File: src/rtl/fb_scanout.sv
// fb_scanout: VGA raster timing, 2x2-upscaled frame-buffer read addressing, and sync/enable alignment to returned RAM data.
// Ports: clk/rst (async, active-high); rd_addr_o/rd_en_o drive the 320x240 RAM read port, rd_data_i returns RD_LATENCY cycles later;
// rgb_o/hsync_o/vsync_o/de_o/frame_start_o are the aligned display outputs (syncs active-low, frame_start_o marks pixel (0,0)).
module fb_scanout #(
  parameter int H_ACTIVE   = 640,
  parameter int H_FP       = 16,
  parameter int H_SYNC     = 96,
  parameter int H_BP       = 48,
  parameter int V_ACTIVE   = 480,
  parameter int V_FP       = 10,
  parameter int V_SYNC     = 2,
  parameter int V_BP       = 33,
  parameter int RD_LATENCY = 2
) (
  input  logic        clk,
  input  logic        rst,
  output logic [16:0] rd_addr_o,
  output logic        rd_en_o,
  input  logic [11:0] rd_data_i,
  output logic [11:0] rgb_o,
  output logic        hsync_o,
  output logic        vsync_o,
  output logic        de_o,
  output logic        frame_start_o
);
  localparam int FB_W    = H_ACTIVE / 2;
  localparam int H_TOTAL = H_ACTIVE + H_FP + H_SYNC + H_BP;
  localparam int V_TOTAL = V_ACTIVE + V_FP + V_SYNC + V_BP;
  localparam int L       = RD_LATENCY + 2;
  logic [10:0]  h_cnt, v_cnt;
  logic [16:0]  line_base;
  logic [11:0]  data_q;
  logic [L-1:0] act_d, hs_d, vs_d, fs_d;
  logic         h_end, v_end, act_raw, hs_raw, vs_raw, fs_raw;
  assign h_end   = h_cnt == 11'(H_TOTAL - 1);
  assign v_end   = v_cnt == 11'(V_TOTAL - 1);
  assign act_raw = h_cnt < 11'(H_ACTIVE) && v_cnt < 11'(V_ACTIVE);
  assign hs_raw  = !(h_cnt >= 11'(H_ACTIVE + H_FP) && h_cnt < 11'(H_ACTIVE + H_FP + H_SYNC));
  assign vs_raw  = !(v_cnt >= 11'(V_ACTIVE + V_FP) && v_cnt < 11'(V_ACTIVE + V_FP + V_SYNC));
  assign fs_raw  = h_cnt == '0 && v_cnt == '0;
  always_ff @(posedge clk or posedge rst) begin
    if (rst) begin
      h_cnt     <= '0;
      v_cnt     <= '0;
      line_base <= '0;
      rd_addr_o <= '0;
      rd_en_o   <= 1'b0;
      data_q    <= '0;
      act_d     <= '0;
      hs_d      <= '1;
      vs_d      <= '1;
      fs_d      <= '0;
    end else begin
      h_cnt <= h_end ? '0 : h_cnt + 11'd1;
      // line_base steps one stored row only after the second (odd) copy of each active line
      if (h_end) begin
        v_cnt     <= v_end ? '0 : v_cnt + 11'd1;
        line_base <= v_end ? '0 : (v_cnt[0] && v_cnt < 11'(V_ACTIVE)) ? line_base + 17'(FB_W) : line_base;
      end
      rd_en_o <= act_raw;
      if (act_raw) rd_addr_o <= line_base + 17'(h_cnt >> 1);
      data_q <= rd_data_i;
      act_d  <= {act_d[L-2:0], act_raw};
      hs_d   <= {hs_d[L-2:0], hs_raw};
      vs_d   <= {vs_d[L-2:0], vs_raw};
      fs_d   <= {fs_d[L-2:0], fs_raw};
    end
  end
  assign de_o          = act_d[L-1];
  assign hsync_o       = hs_d[L-1];
  assign vsync_o       = vs_d[L-1];
  assign frame_start_o = fs_d[L-1];
  assign rgb_o         = de_o ? data_q : '0;
endmodule

File: config.mk
export PLATFORM = ihp-sg13g2
export DESIGN_NAME = fb_scanout
export DESIGN_NICKNAME = d
export VERILOG_FILES = /design/src/rtl/fb_scanout.sv
export SDC_FILE = /design/constraint.sdc
export NUM_CORES = 1
export LEC_CHECK = 0
export BUFFER_PORTS_ARGS = -buffer_cell sg13g2_buf_2
export CAP_MARGIN = 10
export CELL_PAD_IN_SITES_DETAIL_PLACEMENT = 2
export CELL_PAD_IN_SITES_GLOBAL_PLACEMENT = 2
export CORE_ASPECT_RATIO = 0.9
export CORE_MARGIN = 20
export CORE_UTILIZATION = 43
export CTS_CLUSTER_DIAMETER = 80
export DETAILED_ROUTE_END_ITERATION = 8
export GPL_TIMING_DRIVEN = 0
export PLACE_DENSITY_LB_ADDON = 0.12
export SLEW_MARGIN = 20
export SYNTH_ARGS = -nofsm -noshare
export SYNTH_HDL_FRONTEND = slang
export SYNTH_SLANG_ARGS = --single-unit
File: constraint.sdc
create_clock -name clk -period 3.8 [get_ports clk]
set_input_delay 0.76 -clock clk [delete_from_list [all_inputs] [get_ports clk]]
set_output_delay 0.76 -clock clk [all_outputs]
set_load 0.02 [all_outputs]
### Yosys cells after proc, flatten, opt, wreduce, memory -nomap -nowiden

Cells that the tools add are included.
Widths: inputs -> output; s select.

| cells by class | value |
|---|---|
| $add $sub $neg | 4 |
| $mul | 0 |
| divide/modulo/power cells | 0 |
| $lt $le $gt $ge | 6 |
| eq/ne operators | 2 |
| shift operators | 0 |
| muxes and demuxes | 5 |
| bitwise gates (word level) | 0 |
| reduce and logical (&&, ||, !) cells | 11 |

Operators by type and width:

| cell | count |
|---|---|
| $mux 17 | 2 |
| $add 11x1->11 const B | 2 |
| $eq 11x10->1 const B | 2 |
| $logic_not 11->1 | 2 |
| $lt 11x10->1 const B | 2 |
| $lt 11x9->1 const B | 2 |
| $mux 11 | 2 |
| $add 17x10->17 | 1 |
| $add 17x9->17 const B | 1 |
| $mux 12 | 1 |
| $ge 11x10->1 const B | 1 |
| $ge 11x9->1 const B | 1 |
| $logic_and 1x1->1 | 5 |
| $logic_not 1->1 | 2 |
| $reduce_and 2->1 | 1 |
| $reduce_bool 2->1 | 1 |

| word-level totals | value |
|---|---|
| flip-flop bits (word level) | 85 |
| bits in latches | 0 |
| RAM bits | 0 |
| bits in read-only memories | 0 |
| input bits | 14 |
| output and inout bits | 34 |
| word-level logic and storage cells | 38 |
| memories | 0 |

### Depth between registers and ports, before layout

Gate-level depths: netlist (run 1).

| logic depth | value |
|---|---|
| word-level depth | 4 |
| depth in mapped cells | 7 |
| depth with buffers taken out | 6 |

### Worst setup path after synthesis (run 1)

No wires, ideal clock.

| path | value |
|---|---|
| path type | register to output |
| from | reg act_d[3] |
| to | out rgb_o[0] |
| data arrival time | 547 ps |
| required time | 3,040 ps |
| slack | 2,493 ps |
| cell stages (with the launch flop) | 3 |
| path buffers | 1 |
| cell sequence | dfrbpq_1 -> buf_1 -> and2_1 |

| on the way | value |
|---|---|
| cells in the longest elaborated chain, start to end | 1 |

Ends and longest elaborated chain:

| what | RTL line | RTL |
|---|---|---|
| start: declaration | 33 | `logic [L-1:0] act_d, hs_d, vs_d, fs_d;` |
| start signal: assignment | 63 | `act_d <= {act_d[L-2:0], act_raw};` |
| $mux 12 | 73 | `assign rgb_o = de_o ? data_q : '0;` |
| end: declaration | 20 | `output logic [11:0] rgb_o,` |

No other way between the ends.

### Final worst setup path (run 1)

| path | value |
|---|---|
| from | reg h_cnt[7] |
| to | reg line_base[11] |

| on the way | value |
|---|---|
| cells in the longest elaborated chain, start to end | 2 |

Ends and longest elaborated chain:

| what | RTL line | RTL |
|---|---|---|
| start: declaration | 30 | `logic [10:0] h_cnt, v_cnt;` |
| start signal: assignment | 54 | `h_cnt <= h_end ? '0 : h_cnt + 11'd1;` |
| $eq 11x10->1 | 35 | `assign h_end = h_cnt == 11'(H_TOTAL - 1);` |
| $reduce_and 2->1 (no source line) | -- |  |
| end signal: assignment | 58 | `line_base <= v_end ? '0 : (v_cnt[0] && v_cnt < 11'(V_ACTIVE)) ? line_base + 17'(FB_W) : line_base;` |
| end: declaration | 31 | `logic [16:0] line_base;` |

No other way between the ends.
A chain may end at the register's enable or synchronous reset.

==> out/results.ini, run 1 <==
[finish]
antennaDiodeCount=0
number_of_fill_cells_in_the_layout=837
finalNetCount=428
multi_input_comb_area_mm2=0.00226
finalCoreUtilization_pct=52.9
ff_latch_area_mm2=0.00382
layout-area-overhead-vs-synth_pct=16.0
layout-drive-gt1-share_pct=18.6
most_common_cell_after_layout_fill_and_taps_aside=dfrbpq_1
final_cell_mix=dfrbpq_1 (78), buf_2 (51), buf_1 (34), nand2_1 (26), nand3_1 (24)

[floorplanning]
die-height_um=156
design.portCount=48
fp-row-count=29
design.core.area_mm2=0.0140
dieArea_mm2=0.0263
floorplan.initialDensity_pct=45.6
chipWidth_um=169
num_tap_cells=0

[grt]
grt_util_all_layers_pct=6.99
grt_start_max_net_pins=17
vias_in_the_first_global_route=2855
grt_first_pass_wirelength_mm=20.5
antenna_found_initial=0
grt_overflow=0

[synthesis]
synth-compound-area-share_pct=3.11
yosys.cell_types.count=32
synth_area_leader_cell=dfrbpq_1
gate_count_after_technology_mapping=321
syn_avg_cell_area_um2=20.0
synth_top_cell_area_share_pct=59.6
yosys.area_share.xor_xnor_pct=6.34
ys_warn_count=1
largest_family_of_logic_cells_by_synthesized_area=simple AND/OR/NAND/NOR gates
muxShareOfSynthArea_pct=2.55
synthTopCellsByArea=dfrbpq_1 (60%), xnor2_1 (4.1%), nand3_1 (3.4%)
yosysSeqAreaShare_pct=59.6
postSynthRegisterBits=78
syn-num-nets=335
synth_area_mm2=0.00641
synth-simple-area-share_pct=23.3

[clocking]
clock-sinks=78
post_cts_resized=0
worst_setup_hold_path_clk_slew_ns=0.04
cts-root-buf=buf_4
cts.htree.levels=4
cts_made_buffers=17
clk-insertion-delay-late_ns=0.34
post_cts.repair.setup_buffers=0
cts_tree=built
ctsLongestPathBuffers=2
cts_hold_buffers=0

[critical_path]
regToRegStartpoint=h_cnt[7]$_DFF_PP0_
critPathCaptureType=flip-flop
timing.critical_path.arrival_ns=2.29
critPathCapture=line_base[11]$_DFFE_PP0P_
start_kind=flip-flop
worstReg2RegEnd=line_base[11]$_DFFE_PP0P_
reg2regPathDepth=9
crit_fanout=8
cp_slowest_cell=nand4_1
path_cells=buf_16 -> buf_1 -> nor4_2 -> nand4_1 -> nor3_2 -> buf_8 -> buf_1 -> nand3b_1 -> nand3b_1
worst_path_largest_cell_delay_ns=0.44
ff2ff_setup_slack_ns=1.71
setup_crit_start=h_cnt[7]$_DFF_PP0_
critPathKind=reg2reg
cp.depth=9
critical_path_buf_inv_count=4
crit_required_ns=4.01
crit_family=simple AND/OR/NAND/NOR gates

[detailed_routing]
drt.antenna.violating_nets=0
drt_first_pass_iters=4
detail_route.wirelength_mm=13.0
average_wire_length_per_cell_after_detail_routing_um=31.4
vias_post_dr=2584
routed_via_density=6.24
route.detailed.drc=0
drt-initial-drc-count=81

[placement]
place_congestion=0.508
hpwl_mm=9.53
place.port_buffers=47

[timing]
timing_worst_slew_pin_value_ns=0.474
finalCritPeriodShare_pct=54.9
timing.slew.headroom_pct=81.1
final.setup_skew_ns=0.0112
hold_viol=0
timing.fmax_mhz=480
setup_tns_ns=0
min_period_ns=2.09
rsz0062_at_grt=no
final-setup-viol-count=0
drv_fanout=1
count_of_pins_over_their_slew_limit=0

[outcome]
status=finished with violations
failed_checks=max-fanout violations

[power]
p_leak_nw=451
power.density_mw_per_mm2=224
worst_ir_drop_vdd_v=0.00269

[worst_hold_path]
min_path_type=reg2reg

[job]
drv_cap=0

-- synth_stat cells, drive strengths merged --
| cell | instances |
|---|---|
| a21o | 2 |
| or3 | 1 |
| and4 | 4 |
| xnor2 | 18 |
| nand2 | 26 |
| a21oi | 5 |
| inv | 13 |
| xor2 | 10 |
| nand4 | 14 |
| or4 | 7 |
| dfrbpq | 78 |
| o21ai | 13 |
| or2 | 2 |
| nor4 | 12 |
| nor3 | 6 |
| nand3b | 8 |
| nor2 | 21 |
| nand3 | 24 |
| and3 | 3 |
| and2 | 17 |
| nor2b | 3 |
| buf | 17 |
| mux2 | 9 |
| a22oi | 1 |
| nand2b | 7 |
-- cells by family after synthesis --
group	after synthesis
compound gates	21
xor+xnor	28
buf+inv	30
flops	78
mux	9
simple gates	155
-- final cells by class --
type / count / share of cell area (%)
Sequential cell: 78 / 51.4
Multi-Input combinational cell: 213 / 30.4
Timing Repair Buffer: 74 / 8.37
Clock buffer: 17 / 5.27
Buffer: 17 / 3.42
Inverter: 13 / 0.952
Clock inverter: 2 / 0.146
-- sequential cells by signal (all words and copies together), names as in the netlist --
| register | flops |
|---|---|
| act_d | 4 |
| data_q | 12 |
| fs_d | 4 |
| h_cnt | 11 |
| hs_d | 4 |
| line_base | 11 |
| rd_addr_o | 17 |
| v_cnt | 11 |
| vs_d | 4 |
-- per-stage QoR --
step / setup WS (ns) / cell area (um^2) / hold slack, ns / cells / total power, W
after global routing: 1.51 / 7430 / 0.162 / 414 / 0.00171
after global placement: 0.904 / 6830 / 0.184 / 368 / 0.00114
final: 1.71 / 7430 / 0.187 / 414 / 0.00166
after CTS: 1.67 / 7430 / 0.183 / 414 / 0.00168
after floorplan: 1.48 / 6410 / 0.184 / 321 / 0.00113
after detailed placement: 1.76 / 7030 / 0.185 / 395 / 0.00114
-- power breakdown --
group | internal [W] | total, W | switching (W)
logic | 0.0000107 | 0.0000297 | 0.0000189
registers | 0.00110 | 0.00110 | 0.00000102
clock network | 0.000319 | 0.000534 | 0.000215
total | 0.00143 | 0.00166 | 0.000235
-- how the worst min path moves through the flow --
| stage | startpoint | end | slack (ns) | cells past startpoint |
|---|---|---|---|---|
| after floorplan | act_d[1]$_DFF_PP0_ | act_d[2]$_DFF_PP0_ | 0.18 | 0 |
| after global placement | fs_d[2]$_DFF_PP0_ | fs_d[3]$_DFF_PP0_ | 0.18 | 0 |
| after detailed placement | fs_d[2]$_DFF_PP0_ | fs_d[3]$_DFF_PP0_ | 0.19 | 0 |
| after CTS | hs_d[1]$_DFF_PP1_ | hs_d[2]$_DFF_PP1_ | 0.18 | 0 |
| after global routing | hs_d[1]$_DFF_PP1_ | hs_d[2]$_DFF_PP1_ | 0.16 | 0 |
| final | hs_d[1]$_DFF_PP1_ | hs_d[2]$_DFF_PP1_ | 0.19 | 0 |
-- per-layer routing --
metal | vias up | GRT usage (%) | routed length (um) | share of wire [%]
Metal3 | 6 | 10.9 | 5570 | 43
Metal2 | 1217 | 17.9 | 7390 | 57
Metal4 | 0 | 0 | 25 | 0.19
Metal1 | 1361 | - | - | -
Metal5 | - | 0 | 0 | 0
-- worst register-to-register path, delay by kind of cell (launching register included) --
| family | cells | stage delay [ns] |
|---|---|---|
| AND/OR/NAND/NOR | 5 | 1.17 |
| buffers and inverters | 4 | 0.59 |
| flip-flops | 1 | 0.21 |
(Power assumes the default switching activity.)
==> run 2: changes to the inputs <==
Settings changed: CORE_UTILIZATION 43 to 40.
Clock period 3.8 ns to 2.01 ns, I/O delays scaled along.
==> run 2 against run 1 <==
  * The run still ends with max-fanout violations unresolved
  * Flip-flop and latch count is the same
  * Highest routed layer unchanged
  * Sequential power grew 89%
  * Routed wire length decreased by 2.7%
  * First-iteration DRC count rose by 36%
  * Core utilization is 5.0 points lower
  * Sequential share of layout area fell by 0.22 points
  * Critical endpoint is now line_base[13]$_DFFE_PP0P_
  * Non-clock buffer count increased by 3
  * Via count fell by 0.58%
  * Register-to-register slack lost 1.5 ns
==> out/results.ini, run 2 (synthesis results as in run 1) <==
[detailed_routing]
average_wire_length_per_cell_after_detail_routing_um=30.3  ; -3.4%
drt_first_pass_iters=4  ; unchanged
route.detailed.drc=0  ; unchanged
vias_post_dr=2569  ; -0.58%
routed_via_density=6.16  ; -1.3%
detail_route.wirelength_mm=12.6  ; -2.7%
drt.antenna.violating_nets=0  ; unchanged
drt-initial-drc-count=110  ; +36%

[critical_path]
timing.critical_path.arrival_ns=2.01  ; -0.28 ns
crit_required_ns=2.23  ; -1.78 ns
crit_fanout=8  ; unchanged
worst_path_largest_cell_delay_ns=0.43  ; about the same
crit_family=simple AND/OR/NAND/NOR gates
critical_path_buf_inv_count=2  ; -2
path_cells=buf_16 -> buf_1 -> nor4_2 -> and4_1 -> nand4_1 -> nor2_1 -> mux2_1
critPathCaptureType=flip-flop
critPathKind=reg2reg
cp_slowest_cell=nand4_1
start_kind=flip-flop

[grt]
grt_start_max_net_pins=17  ; unchanged
grt_overflow=0  ; unchanged
antenna_found_initial=0  ; unchanged
vias_in_the_first_global_route=2796  ; -2.1%
grt_util_all_layers_pct=6.42  ; -0.57 points
grt_first_pass_wirelength_mm=19.9  ; -2.5%

[finish]
registers.top_by_ff_count=rd_addr_o
layout-drive-gt1-share_pct=19.2  ; +0.59 points
finalCoreUtilization_pct=47.9  ; -5.0 points
antennaDiodeCount=0  ; unchanged
most_common_cell_after_layout_fill_and_taps_aside=dfrbpq_1
max_reg_flops=17  ; unchanged
layout-area-overhead-vs-synth_pct=16.5
number_of_fill_cells_in_the_layout=950  ; +14%
final_cell_area_mm2=0.00747  ; +0.44%
final_cell_mix=dfrbpq_1 (78), buf_2 (53), buf_1 (34), nand2_1 (26), nand3_1 (24)
finalNetCount=431  ; +0.70%
reg.largest.list=rd_addr_o: 17 flops, data_q: 12 flops

[floorplanning]
floorplan.initialDensity_pct=41.1  ; -4.5 points
dieArea_mm2=0.0278  ; +5.6%
design.portCount=48  ; unchanged
fp-row-count=31  ; +6.9%
design.core.area_mm2=0.0156  ; +11%
num_tap_cells=0  ; unchanged
die-height_um=160  ; +2.7%
chipWidth_um=173  ; +2.8%

[clocking]
clock-sinks=78  ; unchanged
ctsLongestPathBuffers=2  ; unchanged
clk-insertion-delay-late_ns=0.33  ; about the same
cts_made_buffers=17  ; unchanged
cts-root-buf=buf_4
worst_setup_hold_path_clk_slew_ns=0.03  ; about the same
cts.htree.levels=4  ; unchanged
cts_tree=built
cts_hold_buffers=0  ; unchanged

[power]
worst_ir_drop_vdd_v=0.00568  ; +110%
power.density_mw_per_mm2=421  ; +88%
p_leak_nw=546  ; +21%

[timing]
timing_worst_slew_pin_value_ns=0.477  ; +0.00387 ns
final.setup_skew_ns=0.00710  ; -0.00406 ns
final-setup-viol-count=0  ; unchanged
rsz0062_at_grt=no
setup_tns_ns=0  ; unchanged
drv_fanout=1  ; unchanged
hold_viol=0  ; unchanged
timing.fmax_mhz=557  ; +16%
count_of_pins_over_their_slew_limit=0  ; unchanged
min_period_ns=1.80  ; -0.289 ns
timing.slew.headroom_pct=81.0  ; -0.15 points
finalCritPeriodShare_pct=89.4  ; +34 points

[placement]
postPlaceCellArea_mm2=0.00703  ; unchanged
place_congestion=0.538  ; +5.9%
hpwl_mm=9.42  ; -1.2%
place.port_buffers=47  ; unchanged

[outcome]
failed_checks=max-fanout violations
status=finished with violations

[worst_hold_path]
min_path_type=in2reg

[job]
drv_cap=0  ; unchanged

-- run 2: cell count changes in the layout (fill, tap and decap cells not counted) --
cell,previous run,this run
buf_2,51,53
buf_4,3,4
-- run 2: what timing repair did --
item                                    CTS  global route
endpoints found under the setup margin    2             9
setup buffers                             2             1
gates resized for setup                   0             1
pin swaps                                 1             1
-- run 2: cell type report --
cell class / instances / area (um^2) / share of cell area (%)
flip-flops and latches: 78 / 3820 / 51.2
multi-input cells: 213 / 2260 / 30.3
repair buffers: 77 / 655 / 8.77
clock buffers: 17 / 392 / 5.25
plain buffers: 17 / 254 / 3.40
inverters: 13 / 70.8 / 0.948
clock inverters: 2 / 10.9 / 0.146
-- run 2: worst paths after layout --
check / start / to / slack, ns / cells after the start
setup / recovery: h_cnt[7]$_DFF_PP0_ / line_base[13]$_DFFE_PP0P_ / 0.21 / 7
hold / removal: rd_data_i[8] / data_q[8]$_DFF_PP0_ / 0.15 / 1
setup reg to reg: h_cnt[7]$_DFF_PP0_ / line_base[13]$_DFFE_PP0P_ / 0.21 / 7
hold reg to reg: vs_d[1]$_DFF_PP1_ / vs_d[2]$_DFF_PP1_ / 0.19 / 0
max in group asynchronous: rst / data_q[4]$_DFF_PP0_ / 0.74 / 6
min in group asynchronous: rst / v_cnt[3]$_DFFE_PP0P_ / 0.65 / 4
-- run 2: per-stage QoR --
step | cells | total power (W) | worst slack [ns] | hold WS [ns]
3_5_place_dp | 395 | 0.00216 | -0.0235 | 0.185
6_report | 417 | 0.00314 | 0.214 | 0.153
2_1_floorplan | 321 | 0.00213 | 0.0456 | 0.184
3_3_place_gp | 368 | 0.00216 | -0.573 | 0.184
5_1_grt | 417 | 0.00323 | 0.00865 | 0.110
4_1_cts | 416 | 0.00317 | 0.0982 | 0.141
-- run 2: per-layer routing --
layer	part of all wire (%)	wire, um	track usage (%)	vias up
Metal1	-	-	-	1366
Metal2	56	7030	16.4	1181
Metal3	44	5520	10.1	22
Metal4	0.67	84	0	0
Metal5	0	0	0	-
-- run 2: worst reg2reg max path: stages (launching register included) --
cell      delay [ns]
dfrbpq_1        0.20
buf_16          0.08
buf_1           0.16
nor4_2          0.20
and4_1          0.26
nand4_1         0.43
nor2_1          0.16
mux2_1          0.18
-- run 2: report_power, final --
part | switching, W | internal [W]
sequential | 0.00000188 | 0.00208
combinational | 0.0000359 | 0.0000202
clock | 0.000405 | 0.000602
==> run 3: changes to the inputs <==
Settings changed: CTS_BUF_LIST set to sg13g2_buf_4 sg13g2_buf_8 sg13g2_buf_16.
==> run 3 against run 2 <==
  * The run still ends with max-fanout violations unresolved
  * Cell count grew 1.9%
  * Worst setup slack got worse by 0.0093 ns
  * Hold slack got worse by 0.12 ns
  * Clock-buffer cell count stayed put
  * Non-clock buffer count increased by 8
  * Critical path type unchanged
  * Highest routed layer unchanged
==> out/results.ini, run 3 (synthesis results as in run 1) <==
[worst_hold_path]
min_path_type=in2reg
min_from=rd_data_i[9]

[detailed_routing]
drt-initial-drc-count=106  ; -3.6%
average_wire_length_per_cell_after_detail_routing_um=31.0  ; +2.5%
vias_post_dr=2617  ; +1.9%
detail_route.wirelength_mm=13.2  ; +4.4%
routed_via_density=6.16  ; about the same
drt.antenna.violating_nets=0  ; unchanged
drt_first_pass_iters=4  ; unchanged
route.detailed.drc=0  ; unchanged

[timing]
final.setup_skew_ns=0.00380  ; -0.00330 ns
timing.fmax_mhz=554  ; -0.52%
min_period_ns=1.81  ; +0.00932 ns
timing.slew.headroom_pct=81.9  ; +0.95 points
hold_viol=0  ; unchanged
timing_worst_slew_pin_value_ns=0.454  ; -0.0238 ns
drv_fanout=1  ; unchanged
rsz0062_at_grt=no
finalCritPeriodShare_pct=89.8  ; +0.46 points
count_of_pins_over_their_slew_limit=0  ; unchanged
final-setup-viol-count=0  ; unchanged

[grt]
grt_overflow=0  ; unchanged
vias_in_the_first_global_route=2805  ; +0.32%
grt_util_all_layers_pct=6.71  ; +0.30 points
grt_first_pass_wirelength_mm=20.7  ; +3.6%
grt_start_max_net_pins=17  ; unchanged
antenna_found_initial=0  ; unchanged

[floorplanning]
floorplan.initialDensity_pct=41.1  ; unchanged
chipWidth_um=173  ; unchanged
design.core.area_mm2=0.0156  ; unchanged
design.portCount=48  ; unchanged
num_tap_cells=0  ; unchanged
die-height_um=160  ; unchanged
fp-row-count=31  ; unchanged
dieArea_mm2=0.0278  ; unchanged

[job]
drv_cap=0  ; unchanged

[placement]
hpwl_mm=9.42  ; unchanged
postPlaceCellArea_mm2=0.00703  ; unchanged
place_congestion=0.538  ; unchanged
place.port_buffers=47  ; unchanged

[critical_path]
reg2regPathDepth=10  ; +3
regToRegStartpoint=h_cnt[7]$_DFF_PP0_
crit_required_ns=2.34  ; +0.11 ns
timing.critical_path.arrival_ns=2.14  ; +0.13 ns
start_kind=flip-flop
worstReg2RegEnd=line_base[10]$_DFFE_PP0P_
critPathCaptureType=flip-flop
setup_crit_start=h_cnt[7]$_DFF_PP0_
critPathKind=reg2reg
ff2ff_setup_slack_ns=0.20  ; about the same
critPathCapture=line_base[10]$_DFFE_PP0P_
crit_fanout=8  ; unchanged

[power]
worst_ir_drop_vdd_v=0.00730  ; +28%
p_total_w=0.00387  ; +23%
power.density_mw_per_mm2=487  ; +16%
p_leak_nw=533  ; -2.4%

[finish]
number_of_fill_cells_in_the_layout=902  ; -5.1%
finalNetCount=439  ; +1.9%
antennaDiodeCount=0  ; unchanged
reg.largest.list=rd_addr_o: 17 flops, data_q: 12 flops
final_cell_area_mm2=0.00795  ; +6.4%
max_reg_flops=17  ; unchanged
registers.top_by_ff_count=rd_addr_o
final_cell_mix=dfrbpq_1 (78), buf_2 (53), buf_1 (34), nand2_1 (26), nand3_1 (24)
most_common_cell_after_layout_fill_and_taps_aside=dfrbpq_1
layout-area-overhead-vs-synth_pct=24.0
layout-drive-gt1-share_pct=18.8  ; -0.36 points

[outcome]
failed_checks=max-fanout violations
status=finished with violations

[clocking]
cts-root-buf=buf_4
cts_tree=built
clock-sinks=78  ; unchanged
ctsLongestPathBuffers=2  ; unchanged
clk-insertion-delay-late_ns=0.46  ; +0.13 ns
worst_setup_hold_path_clk_slew_ns=0.04  ; about the same
cts_made_buffers=17  ; unchanged
cts.htree.levels=4  ; unchanged

## run 3: worst max-delay path: stages (launching register included)
cell and delay, ns:
dfrbpq_1 0.20, buf_16 0.09, buf_1 0.16, nor4_2 0.21, nand4_1 0.16, buf_2 0.12
nor3_2 0.21, buf_8 0.14, buf_1 0.19, nand3b_1 0.12, nand3_1 0.09
## run 3: power breakdown
group | total, W | switching, W | internal (W)
clock network | 0.00173 | 0.000508 | 0.00122
registers | 0.00208 | 0.00000197 | 0.00207
logic | 0.0000666 | 0.0000380 | 0.0000285
## run 3: cell type report
type,instances,area [um^2],area share [%]
clock inverter,2,10.9,0.137
inverter,13,70.8,0.891
clock buffer,17,740,9.32
sequential,78,3820,48.1
timing repair buffer,85,786,9.89
multi-input combinational,213,2260,28.5
buffer,17,254,3.20
## run 3: how the worst min path moves through the flow
| stage | endpoint | slack [ns] | depth (start not counted) |
|---|---|---|---|
| 2_1_floorplan | act_d[2]$_DFF_PP0_ | 0.18 | 0 |
| 6_report | data_q[9]$_DFF_PP0_ | 0.03 | 1 |
| 3_5_place_dp | fs_d[3]$_DFF_PP0_ | 0.19 | 0 |
| 4_1_cts | data_q[1]$_DFF_PP0_ | 0.01 | 1 |
| 3_3_place_gp | hs_d[1]$_DFF_PP1_ | 0.18 | 0 |
| 5_1_grt | data_q[5]$_DFF_PP0_ | 0.0006 | 1 |
## run 3: metrics by stage
stage / std cells / hold slack (ns) / setup slack, ns / util (%) / TNS, ns
6_report: 425 / 0.0334 / 0.204 / 51.0 / 0
5_1_grt: 425 / 0.000599 / 0.000252 / 51.0 / 0
4_1_cts: 416 / 0.0121 / 0.0701 / 50.1 / 0
3_5_place_dp: 395 / 0.185 / -0.0235 / 45.1 / -0.0425
3_3_place_gp: 368 / 0.184 / -0.573 / 43.9 / -43.03
2_1_floorplan: 321 / 0.184 / 0.0456 / - / 0
## run 3: per-layer routing
metal   track usage [%]  vias up  wire length [um]
Metal1                -     1383                 -
Metal4                0        0                65
Metal2             17.4     1222              7430
Metal5                0        -                 0
Metal3             10.3       12              5700
## run 3: what timing repair did
item,in CTS,in global routing
pin swaps,1,1
setup endpoints to repair,4,10
hold endpoints to repair,0,8
setup buffers,2,1
hold buffers,0,8
gates resized for setup,0,1
